**config.mk**
```make
export PLATFORM = asap7
export DESIGN_NAME = uart_tx_fifo
export DESIGN_NICKNAME = d
export VERILOG_FILES = /design/src/rtl/uart_pkg.sv /design/src/rtl/uart_sync_fifo.sv /design/src/rtl/uart_tx_fifo.sv
export SDC_FILE = /design/constraint.sdc
export NUM_CORES = 1
export LEC_CHECK = 0
export ABC_AREA = 1
export ABC_CLOCK_PERIOD_IN_PS = 1740
export BUFFER_PORTS_ARGS = -buffer_cell BUFx4_ASAP7_75t_R
export CORE_ASPECT_RATIO = 1.4
export CORE_MARGIN = 1
export CORE_UTILIZATION = 40
export CORNER = WC
export DETAILED_ROUTE_END_ITERATION = 6
export PLACE_DENSITY = 0.63
export SYNTH_ARGS = -nofsm -noshare
export SYNTH_HDL_FRONTEND = slang
export SYNTH_SLANG_ARGS = --single-unit
```
**constraint.sdc**
```tcl
# times in ps, capacitances in fF
create_clock -name clk -period 1740 [get_ports clk]
set_clock_uncertainty 5 [all_clocks]
set_input_delay 87 -clock clk [delete_from_list [all_inputs] [get_ports clk]]
set_output_delay 87 -clock clk [all_outputs]
set_load 5 [all_outputs]
```
**src/rtl/uart_pkg.sv**
```systemverilog
// uart_pkg: shared definitions for the UART transmit path.
//   - uart_state_e : transmitter FSM states
//   - DEF_CLK_FREQ / DEF_BAUD : default clock and line rate
//   - cnt_width()  : width of a counter that must hold values 0..n-1 (minimum 1 bit)
package uart_pkg;

  typedef enum logic [2:0] {
    ST_IDLE   = 3'd0,
    ST_START  = 3'd1,
    ST_DATA   = 3'd2,
    ST_PARITY = 3'd3,
    ST_STOP   = 3'd4
  } uart_state_e;

  localparam int unsigned DEF_CLK_FREQ = 32'd120_000_000;
  localparam int unsigned DEF_BAUD     = 32'd115_200;

  // Bits needed to count 0..n-1; never less than one bit.
  function automatic int unsigned cnt_width(input int unsigned n);
    return (n <= 32'd2) ? 32'd1 : $clog2(n);
  endfunction

endpackage

```
**src/rtl/uart_sync_fifo.sv**
```systemverilog
// uart_sync_fifo: single-clock FIFO with first-word-fall-through read.
//   clk, rst_n : clock, asynchronous active-low reset
//   push/wdata : write strobe and word; accepted when not full or when popping
//   pop        : removes the head word (ignored when empty)
//   rdata      : head word, valid in the same cycle as pop
//   full       : registered, FIFO holds DEPTH words
//   level      : registered word count
module uart_sync_fifo
  import uart_pkg::*;
#(
  parameter int unsigned WIDTH = 32'd8,
  parameter int unsigned DEPTH = 32'd16
) (
  input  logic                         clk,
  input  logic                         rst_n,
  input  logic                         push,
  input  logic [WIDTH-1:0]             wdata,
  input  logic                         pop,
  output logic [WIDTH-1:0]             rdata,
  output logic                         full,
  output logic [$clog2(DEPTH+1)-1:0]   level
);

  localparam int unsigned PTR_W = cnt_width(DEPTH);
  localparam int unsigned LVL_W = $clog2(DEPTH + 1);
  localparam logic [LVL_W-1:0] LVL_FULL = LVL_W'(DEPTH);
  localparam logic [LVL_W-1:0] LVL_ONE  = LVL_W'(1);
  localparam logic [PTR_W-1:0] PTR_ONE  = PTR_W'(1);

  logic [WIDTH-1:0] mem_q [DEPTH];
  logic [PTR_W-1:0] wr_ptr_q, wr_ptr_d;
  logic [PTR_W-1:0] rd_ptr_q, rd_ptr_d;
  logic [LVL_W-1:0] level_q, level_d;
  logic             full_q, full_d;
  logic             wr_en_s;
  logic             rd_en_s;

  // Write/read enables, pointer advance (DEPTH is a power of 2 so pointers wrap naturally) and count.
  always_comb begin
    rd_en_s  = pop && (level_q != {LVL_W{1'b0}});
    // A full FIFO can still take a word when the head leaves in the same cycle.
    wr_en_s  = push && (!full_q || rd_en_s);
    wr_ptr_d = wr_en_s ? (wr_ptr_q + PTR_ONE) : wr_ptr_q;
    rd_ptr_d = rd_en_s ? (rd_ptr_q + PTR_ONE) : rd_ptr_q;
    case ({wr_en_s, rd_en_s})
      2'b10:   level_d = level_q + LVL_ONE;
      2'b01:   level_d = level_q - LVL_ONE;
      default: level_d = level_q;
    endcase
    full_d = (level_d == LVL_FULL);
  end

  // Pointer, count and full-flag registers.
  always_ff @(posedge clk or negedge rst_n) begin
    if (!rst_n) begin
      wr_ptr_q <= {PTR_W{1'b0}};
      rd_ptr_q <= {PTR_W{1'b0}};
      level_q  <= {LVL_W{1'b0}};
      full_q   <= 1'b0;
    end else begin
      wr_ptr_q <= wr_ptr_d;
      rd_ptr_q <= rd_ptr_d;
      level_q  <= level_d;
      full_q   <= full_d;
    end
  end

  // Storage array; contents are only ever read behind a valid count, so it needs no reset.
  always_ff @(posedge clk) begin
    if (wr_en_s) begin
      mem_q[wr_ptr_q] <= wdata;
    end
  end

  assign rdata = mem_q[rd_ptr_q];
  assign full  = full_q;
  assign level = level_q;

endmodule

```
**src/rtl/uart_tx_fifo.sv**
```systemverilog
// uart_tx_fifo: buffered UART transmitter (start bit, DATA_BITS LSB first,
// optional parity, STOP_BITS stop bits; line idles high).
// Optional feature: define UART_PARITY_EN to insert a parity bit after the data
// bits (even parity, or odd when PARITY_ODD=1).
//   clk, rst_n : clock, asynchronous active-low reset (aborts any frame)
//   send/data  : push one word per cycle send is high
//   full       : FIFO holds FIFO_DEPTH words
//   overflow   : one-cycle pulse when a send was dropped
//   level      : queued words, excluding the frame in flight
//   busy       : frame in flight or words queued
//   tx         : registered serial output
module uart_tx_fifo
  import uart_pkg::*;
#(
  parameter int unsigned CLK_FREQ   = DEF_CLK_FREQ,
  parameter int unsigned BAUD       = DEF_BAUD,
  parameter int unsigned DATA_BITS  = 32'd8,
  parameter int unsigned STOP_BITS  = 32'd1,
  parameter int unsigned FIFO_DEPTH = 32'd16,
  parameter int unsigned PARITY_ODD = 32'd0
) (
  input  logic                              clk,
  input  logic                              rst_n,
  input  logic                              send,
  input  logic [DATA_BITS-1:0]              data,
  output logic                              full,
  output logic                              overflow,
  output logic [$clog2(FIFO_DEPTH+1)-1:0]   level,
  output logic                              busy,
  output logic                              tx
);

  localparam int unsigned CLKS_PER_BIT = CLK_FREQ / BAUD;
  localparam int unsigned BAUD_W = cnt_width(CLKS_PER_BIT);
  localparam int unsigned BIT_W  = cnt_width(DATA_BITS);
  localparam int unsigned LVL_W  = $clog2(FIFO_DEPTH + 1);
  localparam logic [BAUD_W-1:0] BAUD_LAST = BAUD_W'(CLKS_PER_BIT - 32'd1);
  localparam logic [BAUD_W-1:0] BAUD_ZERO = {BAUD_W{1'b0}};
  localparam logic [BAUD_W-1:0] BAUD_ONE  = BAUD_W'(1);
  localparam logic [BIT_W-1:0]  DATA_LAST = BIT_W'(DATA_BITS - 32'd1);
  localparam logic [BIT_W-1:0]  STOP_LAST = BIT_W'(STOP_BITS - 32'd1);
  localparam logic [BIT_W-1:0]  BIT_ZERO  = {BIT_W{1'b0}};
  localparam logic [BIT_W-1:0]  BIT_ONE   = BIT_W'(1);

  uart_state_e           state_q, state_d;
  logic [BAUD_W-1:0]     baud_q, baud_d;
  logic [BIT_W-1:0]      bit_q, bit_d;
  logic [DATA_BITS-1:0]  shift_q, shift_d;
  logic                  tx_q, tx_d;
  logic                  busy_q, busy_d;
  logic                  overflow_q, overflow_d;
  logic                  pop_s;
  logic                  bit_end_s;
  logic                  level_nz_s;
  logic                  fifo_full_s;
  logic [DATA_BITS-1:0]  fifo_rdata_s;
  logic [LVL_W-1:0]      fifo_level_s;
`ifdef UART_PARITY_EN
  localparam logic PAR_INV = (PARITY_ODD != 32'd0);
  logic                  parity_q, parity_d;
`endif

  uart_sync_fifo #(
    .WIDTH (DATA_BITS),
    .DEPTH (FIFO_DEPTH)
  ) u_fifo (
    .clk   (clk),
    .rst_n (rst_n),
    .push  (send),
    .wdata (data),
    .pop   (pop_s),
    .rdata (fifo_rdata_s),
    .full  (fifo_full_s),
    .level (fifo_level_s)
  );

  assign bit_end_s  = (baud_q == BAUD_LAST);
  assign level_nz_s = (fifo_level_s != {LVL_W{1'b0}});

  // Frame sequencer: next state, baud/bit counters, shift register and pop request.
  always_comb begin
    state_d = state_q;
    baud_d  = baud_q;
    bit_d   = bit_q;
    shift_d = shift_q;
    pop_s   = 1'b0;
`ifdef UART_PARITY_EN
    parity_d = parity_q;
`endif
    case (state_q)
      ST_IDLE: begin
        baud_d = BAUD_ZERO;
        bit_d  = BIT_ZERO;
        if (level_nz_s) begin
          pop_s   = 1'b1;
          shift_d = fifo_rdata_s;
`ifdef UART_PARITY_EN
          parity_d = (^fifo_rdata_s) ^ PAR_INV;
`endif
          state_d = ST_START;
        end else begin
          state_d = ST_IDLE;
        end
      end
      ST_START: begin
        if (bit_end_s) begin
          baud_d  = BAUD_ZERO;
          state_d = ST_DATA;
        end else begin
          baud_d = baud_q + BAUD_ONE;
        end
      end
      ST_DATA: begin
        if (bit_end_s) begin
          baud_d  = BAUD_ZERO;
          shift_d = {1'b0, shift_q[DATA_BITS-1:1]};
          if (bit_q == DATA_LAST) begin
            bit_d = BIT_ZERO;
`ifdef UART_PARITY_EN
            state_d = ST_PARITY;
`else
            state_d = ST_STOP;
`endif
          end else begin
            bit_d = bit_q + BIT_ONE;
          end
        end else begin
          baud_d = baud_q + BAUD_ONE;
        end
      end
`ifdef UART_PARITY_EN
      ST_PARITY: begin
        if (bit_end_s) begin
          baud_d  = BAUD_ZERO;
          state_d = ST_STOP;
        end else begin
          baud_d = baud_q + BAUD_ONE;
        end
      end
`endif
      ST_STOP: begin
        if (bit_end_s) begin
          baud_d = BAUD_ZERO;
          if (bit_q == STOP_LAST) begin
            bit_d = BIT_ZERO;
            // Pop on the last stop cycle so a queued word starts with no idle gap.
            if (level_nz_s) begin
              pop_s   = 1'b1;
              shift_d = fifo_rdata_s;
`ifdef UART_PARITY_EN
              parity_d = (^fifo_rdata_s) ^ PAR_INV;
`endif
              state_d = ST_START;
            end else begin
              state_d = ST_IDLE;
            end
          end else begin
            bit_d = bit_q + BIT_ONE;
          end
        end else begin
          baud_d = baud_q + BAUD_ONE;
        end
      end
      default: begin
        state_d = ST_IDLE;
        baud_d  = BAUD_ZERO;
        bit_d   = BIT_ZERO;
      end
    endcase
  end

  // Output decode from the current state: tx, busy and overflow all appear one edge
  // after the state they describe, which keeps every output a plain flop.
  always_comb begin
    case (state_q)
      ST_IDLE:   tx_d = 1'b1;
      ST_START:  tx_d = 1'b0;
      ST_DATA:   tx_d = shift_q[0];
`ifdef UART_PARITY_EN
      ST_PARITY: tx_d = parity_q;
`endif
      ST_STOP:   tx_d = 1'b1;
      default:   tx_d = 1'b1;
    endcase
    busy_d     = (state_q != ST_IDLE) || level_nz_s;
    overflow_d = send && fifo_full_s && !pop_s;
  end

  // Sequencer and output registers.
  always_ff @(posedge clk or negedge rst_n) begin
    if (!rst_n) begin
      state_q    <= ST_IDLE;
      baud_q     <= BAUD_ZERO;
      bit_q      <= BIT_ZERO;
      shift_q    <= {DATA_BITS{1'b0}};
      tx_q       <= 1'b1;
      busy_q     <= 1'b0;
      overflow_q <= 1'b0;
`ifdef UART_PARITY_EN
      parity_q   <= 1'b0;
`endif
    end else begin
      state_q    <= state_d;
      baud_q     <= baud_d;
      bit_q      <= bit_d;
      shift_q    <= shift_d;
      tx_q       <= tx_d;
      busy_q     <= busy_d;
      overflow_q <= overflow_d;
`ifdef UART_PARITY_EN
      parity_q   <= parity_d;
`endif
    end
  end

  assign tx       = tx_q;
  assign busy     = busy_q;
  assign overflow = overflow_q;
  assign full     = fifo_full_s;
  assign level    = fifo_level_s;

endmodule

```
; Word level (Yosys, flattened, before mapping)
; Memory sizes are Yosys's and may differ from the RTL's.
; Cells that the tools add are included.
[classes]
addsub = 6
muxes = 27
n_reduce_logical = 17
bitwise = 1
eq_ne = 13
[op_table]
columns = cell, n
row1 = $mux 8, 4
row2 = $mux 3, 9
row3 = $pmux 8 s3, 1
row4 = $mux 11, 2
row5 = $pmux 3 s4, 1
row6 = $add 11x1->11 const B, 1
row7 = $eq 11x11->1 const B, 1
row8 = $ne 2x2->1 const B, 5
row9 = $pmux 5 s2, 1
row10 = $pmux 3 s3, 1
row11 = $add 4x1->4 const B, 2
row12 = $eq 3x3->1 const B, 2
row13 = $logic_not 3->1, 2
row14 = $mux 1, 6
row15 = $reduce_bool 3->1, 2
row16 = $add 5x1->5 const B, 1
row17 = $eq 5x5->1 const B, 1
row18 = $reduce_and 5->1, 1
row19 = $reduce_bool 5->1, 1
row20 = $sub 5x1->5 const B, 1
row21 = $logic_and 1x1->1, 4
row22 = $pmux 1 s2, 2
row23 = $reduce_and 4->1, 1
row24 = $add 3x1->3 const B, 1
row25 = 9 further kinds, 11
[totals]
inputBits = 11
regBits = 42
word_cells = 76
mem_bits_rw = 128
n_memories = 1
output_inout_bits = 9
[memory_table]
columns = name, words, word_bits, rd, rd_ports_with_merged_regs, write_ports, line_no
row1 = u_fifo.mem_q, 16, 8, 1, 0, 1, uart_sync_fifo.sv:30  ; logic [WIDTH-1:0] mem_q [DEPTH];

; Longest topological paths before layout
; Gate-level depths: netlist of the first run.
[logic_depth]
depth_word = 11
ltp_mapped = 18
mapped_depth_nobuf = 17

; By module
; From an unflattened synthesis of the first run, not the netlist that was laid out.
[hier_totals]
hier_cells = 894
hier_area_um2 = 121.160
[by_module_without_submodules]
columns = mod, seq_area_each_um2, n_inst, area_each_um2, cells_per_inst
row1 = uart_sync_fifo, 42.632, 1, 96.053, 705
row2 = uart_tx_fifo, 10.614, 1, 25.107, 189

; Worst setup path before layout of the first run
; Ideal clock, no wire load.
[synth_timing]
kind = reg2reg
startpoint = register state_q[2]
endpoint = register u_fifo.full_q (netlist: u_fifo.full)
path_slack_ps = 1079.7
stages_incl_launch_ff = 18
required_time_ps = 1699.7
arrival_ps = 620.0
n_path_buf = 1
synth_period_minus_slack_ps = 660.3
setup_time_ps = 35.3
path_cell_list = DFFASRHQNx1 > NAND2x2 > NOR2x2 > INVx2 > NAND2x1 > NAND3x1 > BUFx6f > NOR2x2 > FAx1 > INVx1 > AND3x1 > OAI21x1 > INVx1 > NOR2x1 > OAI21x1 > NAND2x1 > NAND2x1 > NOR2x1
[synth_via]
elab_chain_cells = 8
word_cells_on_any_way = 10
cone_classes = 4 x eq/ne / 2 x mux / 4 x reduce/logical
[synth_rtl]
columns = item, line_no
row1 = from (decl), uart_tx_fifo.sv:45  ; uart_state_e state_q, state_d;
row2 = from (signal assigned), uart_tx_fifo.sv:203  ; state_q <= state_d;
row3 = $eq 3x3->1 / $logic_not 3->1 (equally long branches), uart_tx_fifo.sv:90  ; case (state_q)
row4 = $pmux 1 s2 *, uart_tx_fifo.sv:90
row5 = $logic_and 1x1->1 *, uart_sync_fifo.sv:40  ; rd_en_s = pop && (level_q != {LVL_W{1'b0}});
row6 = $logic_or 1x1->1, uart_sync_fifo.sv:42  ; wr_en_s = push && (!full_q || rd_en_s);
row7 = $logic_and 1x1->1, uart_sync_fifo.sv:42
row8 = $eq 2x1->1 / $eq 2x2->1 (equally long branches), uart_sync_fifo.sv:45  ; case ({wr_en_s, rd_en_s})
row9 = $pmux 5 s2 *, uart_sync_fifo.sv:45
row10 = named net u_fifo.level_d[4], uart_sync_fifo.sv:33  ; logic [LVL_W-1:0] level_q, level_d;
row11 = $eq 5x5->1 *, uart_sync_fifo.sv:50  ; full_d = (level_d == LVL_FULL);
row12 = named net u_fifo.full_d, uart_sync_fifo.sv:34  ; logic full_q, full_d;
row13 = to (signal assigned), uart_sync_fifo.sv:64  ; full_q <= full_d;
row14 = to (decl), uart_sync_fifo.sv:34
; The timed path passes the listed nets; every way through them passes the cells marked *.
; A chain may end at the register's enable or synchronous reset.

; Final worst setup path of the first run
; Same ends and word-level chain as after synthesis.

==> results of run 1 <==
-- worst paths after layout --
path	startpoint	to	cells past startpoint
setup / recovery	state_q[2]	u_fifo.full	17
hold / removal	rst_n	u_fifo.level[4]	2
setup reg to reg	state_q[2]	u_fifo.full	17
hold reg to reg	shift_q[4]	shift_q[4]	1
max in group asynchronous	rst_n	tx	2
min in group clk	send	overflow	2
-- where the power goes --
part	switching [mW]	total, mW	internal (mW)	leakage (nW)
sequential	0.0192	0.170	0.150	470
clock	0.0369	0.102	0.0646	149
combinational	0.0986	0.154	0.0547	991
total	0.155	0.426	0.269	1610
-- stage by stage --
| step | total power, mW | setup WS (ps) | instances | cell area, sq um |
|---|---|---|---|---|
| floorplan | 0.318 | 1080 | 1099 | 137 |
| global placement | 0.325 | 986 | 1217 | 137 |
| detailed placement | 0.327 | 971 | 1217 | 137 |
| CTS | 0.428 | 966 | 1249 | 145 |
| global route | 0.441 | 930 | 1249 | 145 |
| finish | 0.426 | 966 | 1249 | 145 |
-- state kept, by name (all words and copies together) (netlist names) --
register,flops
u_fifo.mem_q,128
u_fifo.wr_ptr_q,4
overflow,1
u_fifo.full,1
u_fifo.rd_ptr_q,4
tx,1
bit_q,3
baud_q,11
shift_q,8
u_fifo.level,5
busy,1
state_q,3
-- timing repair --
action,4_1_cts,5_1_grt
hold buffers,1,0
endpoints found under the hold margin,8,0
resized for setup,0,0
-- cell families after synthesis --
| group | after synthesis | share of synthesized area (%) |
|---|---|---|
| DFF | 170 | 39.4 |
| and+or+nand+nor | 159 | 11.5 |
| buffers and inverters | 267 | 11.8 |
| adders and majority gates | 1 | 0.151 |
| xor gates and xnor gates | 6 | 0.712 |
| other | 1 | 0.0324 |
| AOI/OAI and AO/OA | 454 | 36.5 |
-- layout make-up --
type | count | area share (%)
Sequential cell | 170 | 36.8
Inverter | 182 | 5.55
Tie cell | 42 | 1.27
Clock inverter | 4 | 0.222
Timing Repair Buffer | 44 | 2.63
Clock buffer | 27 | 4.70
Tap cell | 160 | 3.23
Multi-Input combinational cell | 620 | 45.6
-- placed cells by master (no fill, tap or decap), types with 6 or more instances in the layout --
| cell | n |
|---|---|
| AND2x2 | 10 |
| AND3x1 | 31 |
| AO21x1 | 120 |
| AOI21x1 | 12 |
| BUFx16f | 16 |
| BUFx2 | 28 |
| BUFx4 | 19 |
| DFFASRHQNx1 | 42 |
| DFFHQNx1 | 128 |
| INVx1 | 178 |
| NAND2x1 | 37 |
| NAND3x1 | 8 |
| NOR2x1 | 23 |
| OA21x2 | 37 |
| OAI21x1 | 271 |
| OAI22x1 | 8 |
| OR3x1 | 22 |
| OR4x1 | 16 |
| TIEHIx1 | 42 |
| XOR2x2 | 6 |
-- layer usage --
layer,vias to the layer above,GRT usage (%),share of wire [%]
M1,3474,-,-
M4,23,1.75,7.3
M7,-,0,0
M2,4949,17.5,37
M6,0,0,0
M3,342,18.2,55
M5,0,1.57,1.2
==> impl_metrics.toml, run 1 <==
[run_status]
status = "complete, no violations"

[setup_path]
critical_path_peak_fanout = 15
crit_path_max_delay_family = "simple AND/OR/NAND/NOR gates"
critical_path.most_common_cell = "NAND2x1"
reg2reg_setup_slack_ps = 966
path_cells = "NAND2x2, NOR2x2, INVx2, NAND2x1, NAND3x1, BUFx2, NOR2x2, FAx1, INVx1, AND3x1, OAI21x1, INVx1, NOR2x1, OAI21x1, NAND2x1, NAND2x1, NOR2x1"
slowest_stage = "DFFASRHQNx1"
worst_ep_required_time_ps = 1813
worst_setup_path_type = "flop to flop"
worst_setup_path_end_kind = "flop"
cp.buffers_inverters = 4
critPathLaunchType = "flop"
worst_ep_arrival_ps = 847
worst_path_largest_cell_delay_ps = 124

[sta]
worst_hold_slack_ps = 22.7
report.final.hold_viol_count = 0
setup_tns_ps = 0
worst_pin_slew_ps = 266
timing.final.max_slew_violations = 0
final_min_period_over_clock_period_pct = 44.5
final.min_clock_period_ps = 774
maxSlewHeadroom_pct = 17.0
setup_viol = 0
setup_repair_after_global_routing_missed_its_margin = "no"
fmax_ghz = 1.29

[logic_synthesis]
synth_most_common_cell = "OAI21x1"
netlist_instances = 1058
synth_largest_type_area_fraction_pct = 27.6
synth_seq_area_share_pct = 39.4
synthDominantAreaCellType = "DFFHQNx1"
share_of_flip_flops_with_an_asynchronous_set_or_reset_pct = 24.7
postSynthAreaPerCell_sq_um = 0.128
synth_top_flop_cell = "DFFHQNx1"
yosys_warnings = 1
register_bit_count_reported_by_yosys = 170
ys_top_cells_by_area = "DFFHQNx1 (28%), OAI21x1 (23%), DFFASRHQNx1 (12%)"
synth_cell_type_count = 35
mappedNetlistArea_sq_um = 135
synth_top_cells_by_count = "OAI21x1 (271), INVx1 (181), DFFHQNx1 (128)"

[cts]
cts_tree = "done"
worst_skew_pair.late_latency_ps = 116
cts_made_buffers = 17
clockRootBuffer = "BUFx8"
clkTransAtPathRegs_ps = 18
clock_sinks = 170
postCtsSetupBuffers = 0
cts.path.max_buffers = 2
h-tree-depth = 4

[routing]
m3_wirelength_um = 1470
m4_length_um = 196
firstDrtPassIters = 4
routedLengthm2_um = 983
routed_via_density = 7.04
routedWlPerCell_um = 2.14
detailroute.via_count = 8788
route.detailed.drc = 0
detail_route.iter0.violations = 140
drtAntennaViolNets = 0
finalWirelength_um = 2680

[finish]
area_delta_synth_final_pct = 7.01
register_area_sq_um = 53.2
multi_input_area_sq_um = 66.0
antenna_cells_inserted = 0
design.final.nets = 1089
layout.core_utilization_pct = 43.2
drive_above_1_share_pct = 13.2
nFillCells = 1708

[placed_design]
place_hpwl_um = 1770
place.port_buffers = 19
finalWeightedCongestion = 0.536

[min_path]
worstHoldPathType = "input port to async pin"

[global_route]
global_route_wire_length_before_repair_um = 4220
grt_use_total_pct = 8.09
largest_net_degree_at_the_start_of_global_routing = 67
grt_pass1_vias = 8088
gr_overflow_total = 0

[floorplan]
coreArea_sq_um = 335
floorplan.io_pins = 20
die_area_sq_um = 417
initial_utilization_pct = 40.4
die-width_um = 17.5
rows = 80
chipHeight_um = 23.8

[power_and_ir_drop]
peak_supply_drop_uv = 1110
leakagePower_nw = 1610
power_per_cell_area_nw_per_um2 = 2940

[flow_run]
drv.max_cap_violation_count = 0
Note: power is estimated with default switching activity, not from simulation.
==> run 2, diff against run 1 <==
Settings changed: ABC_CLOCK_PERIOD_IN_PS 1740 to 760.
Clock period 1740 ps to 760 ps, I/O delays scaled along.
==> run 2 against run 1 <==
Setup slack got worse by 910 ps. Core utilization up 0.34 points. Die area stayed put. Register-to-register slack worse by 910 ps. First-iteration DRC count decreased by 2.1%. Clock power grew 130%. Wire length increased by 1.8%. Worst hold slack got worse by 2.0 ps. Non-clock buffer count increased by 8. Design area increased by 0.78%. Combinational power is 130% higher.
==> impl_metrics.toml, run 2 (synthesis gave the netlist of run 1 again) <==
[run_status]
status = "complete, no violations"

[cts]
worst_skew_pair.late_latency_ps = 117
cts_made_buffers = 17
h-tree-depth = 4
postCtsSetupBuffers = 0
clock_sinks = 170
cts_tree = "done"
cts_hold_repair.buffers = 4
clkTransAtPathRegs_ps = 19
cts.path.max_buffers = 2
clockRootBuffer = "BUFx8"

[placed_design]
place.port_buffers = 19
place_hpwl_um = 1800
finalWeightedCongestion = 0.545
preCtsSetupSlack_ps = 64.3

[global_route]
global_route.usage.m2_pct = 17.9
grt_use_total_pct = 8.11
grt_pass1_vias = 8057
gr-max-usage-layer = "M3"
gr_overflow_total = 0
global_route_wire_length_before_repair_um = 4250
largest_net_degree_at_the_start_of_global_routing = 67
groute.layer.m4.usage_pct = 1.84
grt_util_m3_pct = 18.0

[finish]
register_area_sq_um = 53.2
layout_common_cells = "OAI21x1 (271), INVx1 (178), DFFHQNx1 (128), AO21x1 (120)"
multi_input_area_sq_um = 66.0
top_register = "u_fifo.mem_q"
commonest_non_fill_non_tap_cell_in_the_layout = "OAI21x1"
number_of_flip_flops_in_the_largest_register = 128
largestRegisters = "u_fifo.mem_q x128, baud_q x11, shift_q x8"
antenna_cells_inserted = 0
drive_above_1_share_pct = 13.9
design.final.nets = 1097
nFillCells = 1665
area_delta_synth_final_pct = 7.84

[setup_path]
worst_setup_path_end_kind = "flop"
r2r_cells = 16
regToRegStartpoint = "state_q[2]"
reg2reg_setup_slack_ps = 56
r2r_endpoint = "u_fifo.full"
critPathLaunchType = "flop"
worst_ep_arrival_ps = 778
critical_path_peak_fanout = 6
worst_setup_path_type = "flop to flop"
worst_ep_required_time_ps = 833

[power_and_ir_drop]
netSwitchingFraction_pct = 36.6
power_per_cell_area_nw_per_um2 = 6740
pwr-share-seq_pct = 39.5
cell_internal_pwr_uw = 621
power.total_uw = 983
peak_supply_drop_uv = 2410
netSwitchingPower_uw = 360
combPwrFrac_pct = 36.2
leakagePower_nw = 1640
clock_power_share_pct = 24.3

[flow_run]
drv.max_cap_violation_count = 0

[floorplan]
chipHeight_um = 23.8
coreArea_sq_um = 335
die-width_um = 17.5
rows = 80
floorplan.io_pins = 20
initial_utilization_pct = 40.4
die_area_sq_um = 417

[routing]
detailroute.via_count = 8941
firstDrtPassIters = 4
routedWlPerCell_um = 2.17
routed_via_density = 7.11
detail_route.iter0.violations = 137
route.detailed.drc = 0
drtAntennaViolNets = 0
finalWirelength_um = 2730

[sta]
maxSlewHeadroom_pct = 22.3
setup_viol = 0
final.min_clock_period_ps = 704
setup_tns_ps = 0
final_min_period_over_clock_period_pct = 92.7
fmax_ghz = 1.42
setup_repair_after_global_routing_missed_its_margin = "no"
final_critical_path_setup_slack_ps = 55.6
report.final.hold_viol_count = 0
timing.final.max_slew_violations = 0
worst_pin_slew_ps = 249

[min_path]
worstHoldPathType = "input port to async pin"
[run 2: cell count changes in the layout (fill, tap and decap cells not counted), sizes merged]
cell,before,now
BUF,71,76
INV,186,190
[run 2: per-layer routing]
layer / up-vias / wire [um] / share of wire (%)
M5: 0 / 27 / 0.99
M1: 3491 / - / -
M7: - / 0 / 0
M6: 0 / 0 / 0
M3: 319 / 1480 / 54
M2: 5106 / 1040 / 38
M4: 25 / 179 / 6.6
[run 2: critical path: stages (launching register included)]
cell	delay [ps]
DFFASRHQNx1	125
NAND2x2	46
NOR2x2	39
INVx2	41
NAND2x1	28
NAND3x1	58
NOR2x2	49
FAx1	70
INVx1	34
AND3x1	35
OAI21x1	17
INVx1	21
NOR2x1	20
OAI21x1	16
NAND2x1	27
NAND2x1	18
NOR2x1	16
[run 2: how the worst max path moves through the flow]
stage / startpoint / end / slack [ps] / depth (start not counted)
global route: state_q[2] / u_fifo.full / 20 / 15
finish: state_q[2] / u_fifo.full / 56 / 16
floorplan: state_q[2] / u_fifo.full / 100 / 17
detailed placement: state_q[2] / u_fifo.full / 64 / 16
CTS: state_q[2] / u_fifo.full / 58 / 15
global placement: state_q[2] / u_fifo.full / 82 / 16
[run 2: power by group through the flow]
stage | clock network (mW) | logic [mW] | registers (mW)
floorplan | 0 | 0.339 | 0.386
global placement | 0 | 0.354 | 0.394
detailed placement | 0 | 0.356 | 0.395
CTS | 0.241 | 0.357 | 0.389
global route | 0.248 | 0.377 | 0.393
finish | 0.239 | 0.356 | 0.388
[run 2: metrics by stage]
stage	cells	instance area (sq um)	hold slack, ps	utilization (%)
after floorplan	1099	137	-9.84	-
after global placement	1220	138	74.1	41.2
after detailed placement	1220	138	74.9	41.2
after CTS	1256	146	0.0419	43.5
after global routing	1258	146	22.8	43.5
final	1258	146	20.8	43.5
[run 2: area by class of cell]
type	instances	share of cell area [%]
multi-input combinational	620	45.2
sequential	170	36.5
inverter	182	5.51
clock buffer	24	4.61
timing repair buffer	52	3.21
tap	160	3.20
tie	42	1.26
clock inverter	8	0.440
==> run 3, diff against run 2 <==
Settings changed: ABC_CLOCK_PERIOD_IN_PS 760 to 570, PLACE_DENSITY 0.63 to 0.65, REMOVE_ABC_BUFFERS set to 1, SLEW_MARGIN set to 20.
Clock period 760 ps to 570 ps, I/O delays scaled along.
==> run 3 against run 2 <==
Fmax grew 22%. Largest cell class unchanged. Critical path type unchanged. Cell count grew 6.5%. The flow now finishes with violations (negative setup slack). Total power grew 36%. Flip-flop and latch count is the same. Wire length grew 2.5%. Critical endpoint unchanged. Worst hold slack lost 15 ps. Global-route usage grew 0.30 points.
==> impl_metrics.toml, run 3 (synthesis gave the netlist of run 1 again) <==
[sta]
setup_viol = 6
final_min_period_over_clock_period_pct = 101
worst_pin_slew_ps = 230
fmax_ghz = 1.73
setup_repair_after_global_routing_missed_its_margin = "yes"
maxSlewHeadroom_pct = 28.3
timing.final.max_slew_violations = 0
final_critical_path_setup_slack_ps = -6.95
report.final.hold_viol_count = 0
setup_tns_ps = -12.2
final.min_clock_period_ps = 577

[global_route]
largest_net_degree_at_the_start_of_global_routing = 43
grt_use_total_pct = 8.41
global_route_wire_length_before_repair_um = 4450
gr_overflow_total = 0
grt_pass1_vias = 8577

[setup_path]
worst_setup_path_end_kind = "flop"
worst_ep_required_time_ps = 642
worst_ep_arrival_ps = 649
worst_setup_path_type = "flop to flop"
critPathLaunchType = "flop"
critical_path_peak_fanout = 4

[finish]
multi_input_area_sq_um = 66.3
top_register = "u_fifo.mem_q"
nFillCells = 1704
register_area_sq_um = 53.2
largestRegisters = "u_fifo.mem_q x128, baud_q x11, shift_q x8"
drive_above_1_share_pct = 20.2
design.final.nets = 1179
antenna_cells_inserted = 0
number_of_flip_flops_in_the_largest_register = 128
layout_common_cells = "OAI21x1 (271), INVx1 (177), DFFHQNx1 (128), AO21x1 (121), BUFx2 (80)"
area_delta_synth_final_pct = 13.8
commonest_non_fill_non_tap_cell_in_the_layout = "OAI21x1"

[cts]
clockRootBuffer = "BUFx8"
h-tree-depth = 4
clkTransAtPathRegs_ps = 19
cts_tree = "done"
clock_sinks = 170
cts.path.max_buffers = 2
cts_made_buffers = 17
worst_skew_pair.late_latency_ps = 114

[floorplan]
rows = 80
chipHeight_um = 23.8
die_area_sq_um = 417
initial_utilization_pct = 40.4
coreArea_sq_um = 335
floorplan.io_pins = 20
die-width_um = 17.5

[placed_design]
place.port_buffers = 19
preCtsSetupSlack_ps = -9.48
place_hpwl_um = 1930
finalWeightedCongestion = 0.573

[routing]
finalWirelength_um = 2790
detailroute.via_count = 9247
routedWlPerCell_um = 2.08
route.detailed.drc = 0
detail_route.iter0.violations = 181
drtAntennaViolNets = 0
routed_via_density = 6.90
firstDrtPassIters = 4

[power_and_ir_drop]
leakagePower_nw = 1820
peak_supply_drop_uv = 3150
power_per_cell_area_nw_per_um2 = 8670

[min_path]
worstHoldPathType = "input port to async pin"

[flow_run]
drv.max_cap_violation_count = 0

[run_status]
status = "finished with violations"
violations = "negative setup slack"
run 3: area by class of cell:
| type | instances | share of cell area, % |
|---|---|---|
| multi-input combinational | 621 | 43.1 |
| clock inverter | 7 | 0.540 |
| tap | 160 | 3.03 |
| timing repair buffer | 133 | 7.98 |
| sequential | 170 | 34.6 |
| tie | 42 | 1.19 |
| clock buffer | 25 | 4.35 |
| inverter | 182 | 5.23 |
run 3: path summary, 6_finish.rpt:
kind                            startpoint                  to  slack, ps  cells after the start
worst max-delay path            state_q[2]         u_fifo.full         -7                     16
worst min-delay path                 rst_n     u_fifo.level[0]          5                      5
min in group clk                   data[2]  u_fifo.mem_q[7][2]         13                      4
worst max register to register  state_q[2]         u_fifo.full         -7                     16
worst min register to register  shift_q[2]          shift_q[2]         79                      1
max in group asynchronous            rst_n                  tx        456                      5
run 3: critical path, stage by stage, from the launching register on:
cell         delay, ps
DFFASRHQNx1        120
NAND2x2             44
NOR2x2              31
INVx2               22
NAND2x2             20
NAND3x2             29
NOR2x2              24
FAx1                42
INVx1               27
AND3x1              33
OAI21x1             18
INVx1               21
NOR2x1              23
OAI21x1             18
NAND2x1             25
NAND2x1             20
NOR2x1              16
run 3: timing repair:
action,in CTS,in global routing
endpoints found under the hold margin,48,0
setup endpoints to repair,113,130
hold buffers,7,0
pin swaps,11,3
cloned,1,1
setup buffers,4,2
run 3: stage by stage:
step | hold slack [ps] | power [mW] | instances | util (%) | cell area (sq um)
floorplan | -19.3 | 0.928 | 1014 | - | 129
global route | 8.19 | 1.38 | 1340 | 46.0 | 154
finish | 5.46 | 1.33 | 1340 | 46.0 | 154
detailed placement | 65.3 | 1.02 | 1293 | 43.2 | 145
CTS | 10.3 | 1.34 | 1337 | 45.8 | 153
global placement | 64.7 | 1.02 | 1291 | 43.2 | 145
run 3: power breakdown:
part	internal (mW)	switching [mW]
logic	0.190	0.312
clock network	0.199	0.118
registers	0.458	0.0554
total	0.847	0.485
run 3: layer usage:
layer	share of wire [%]	GRT usage (%)	wire length [um]	up-vias
M7	0	0	0	-
M3	55	18.8	1550	344
M2	36	18.3	1010	5215
M5	2.0	2.04	56	0
M6	0	0	0	0
M1	-	-	-	3656
M4	6.3	1.44	175	32
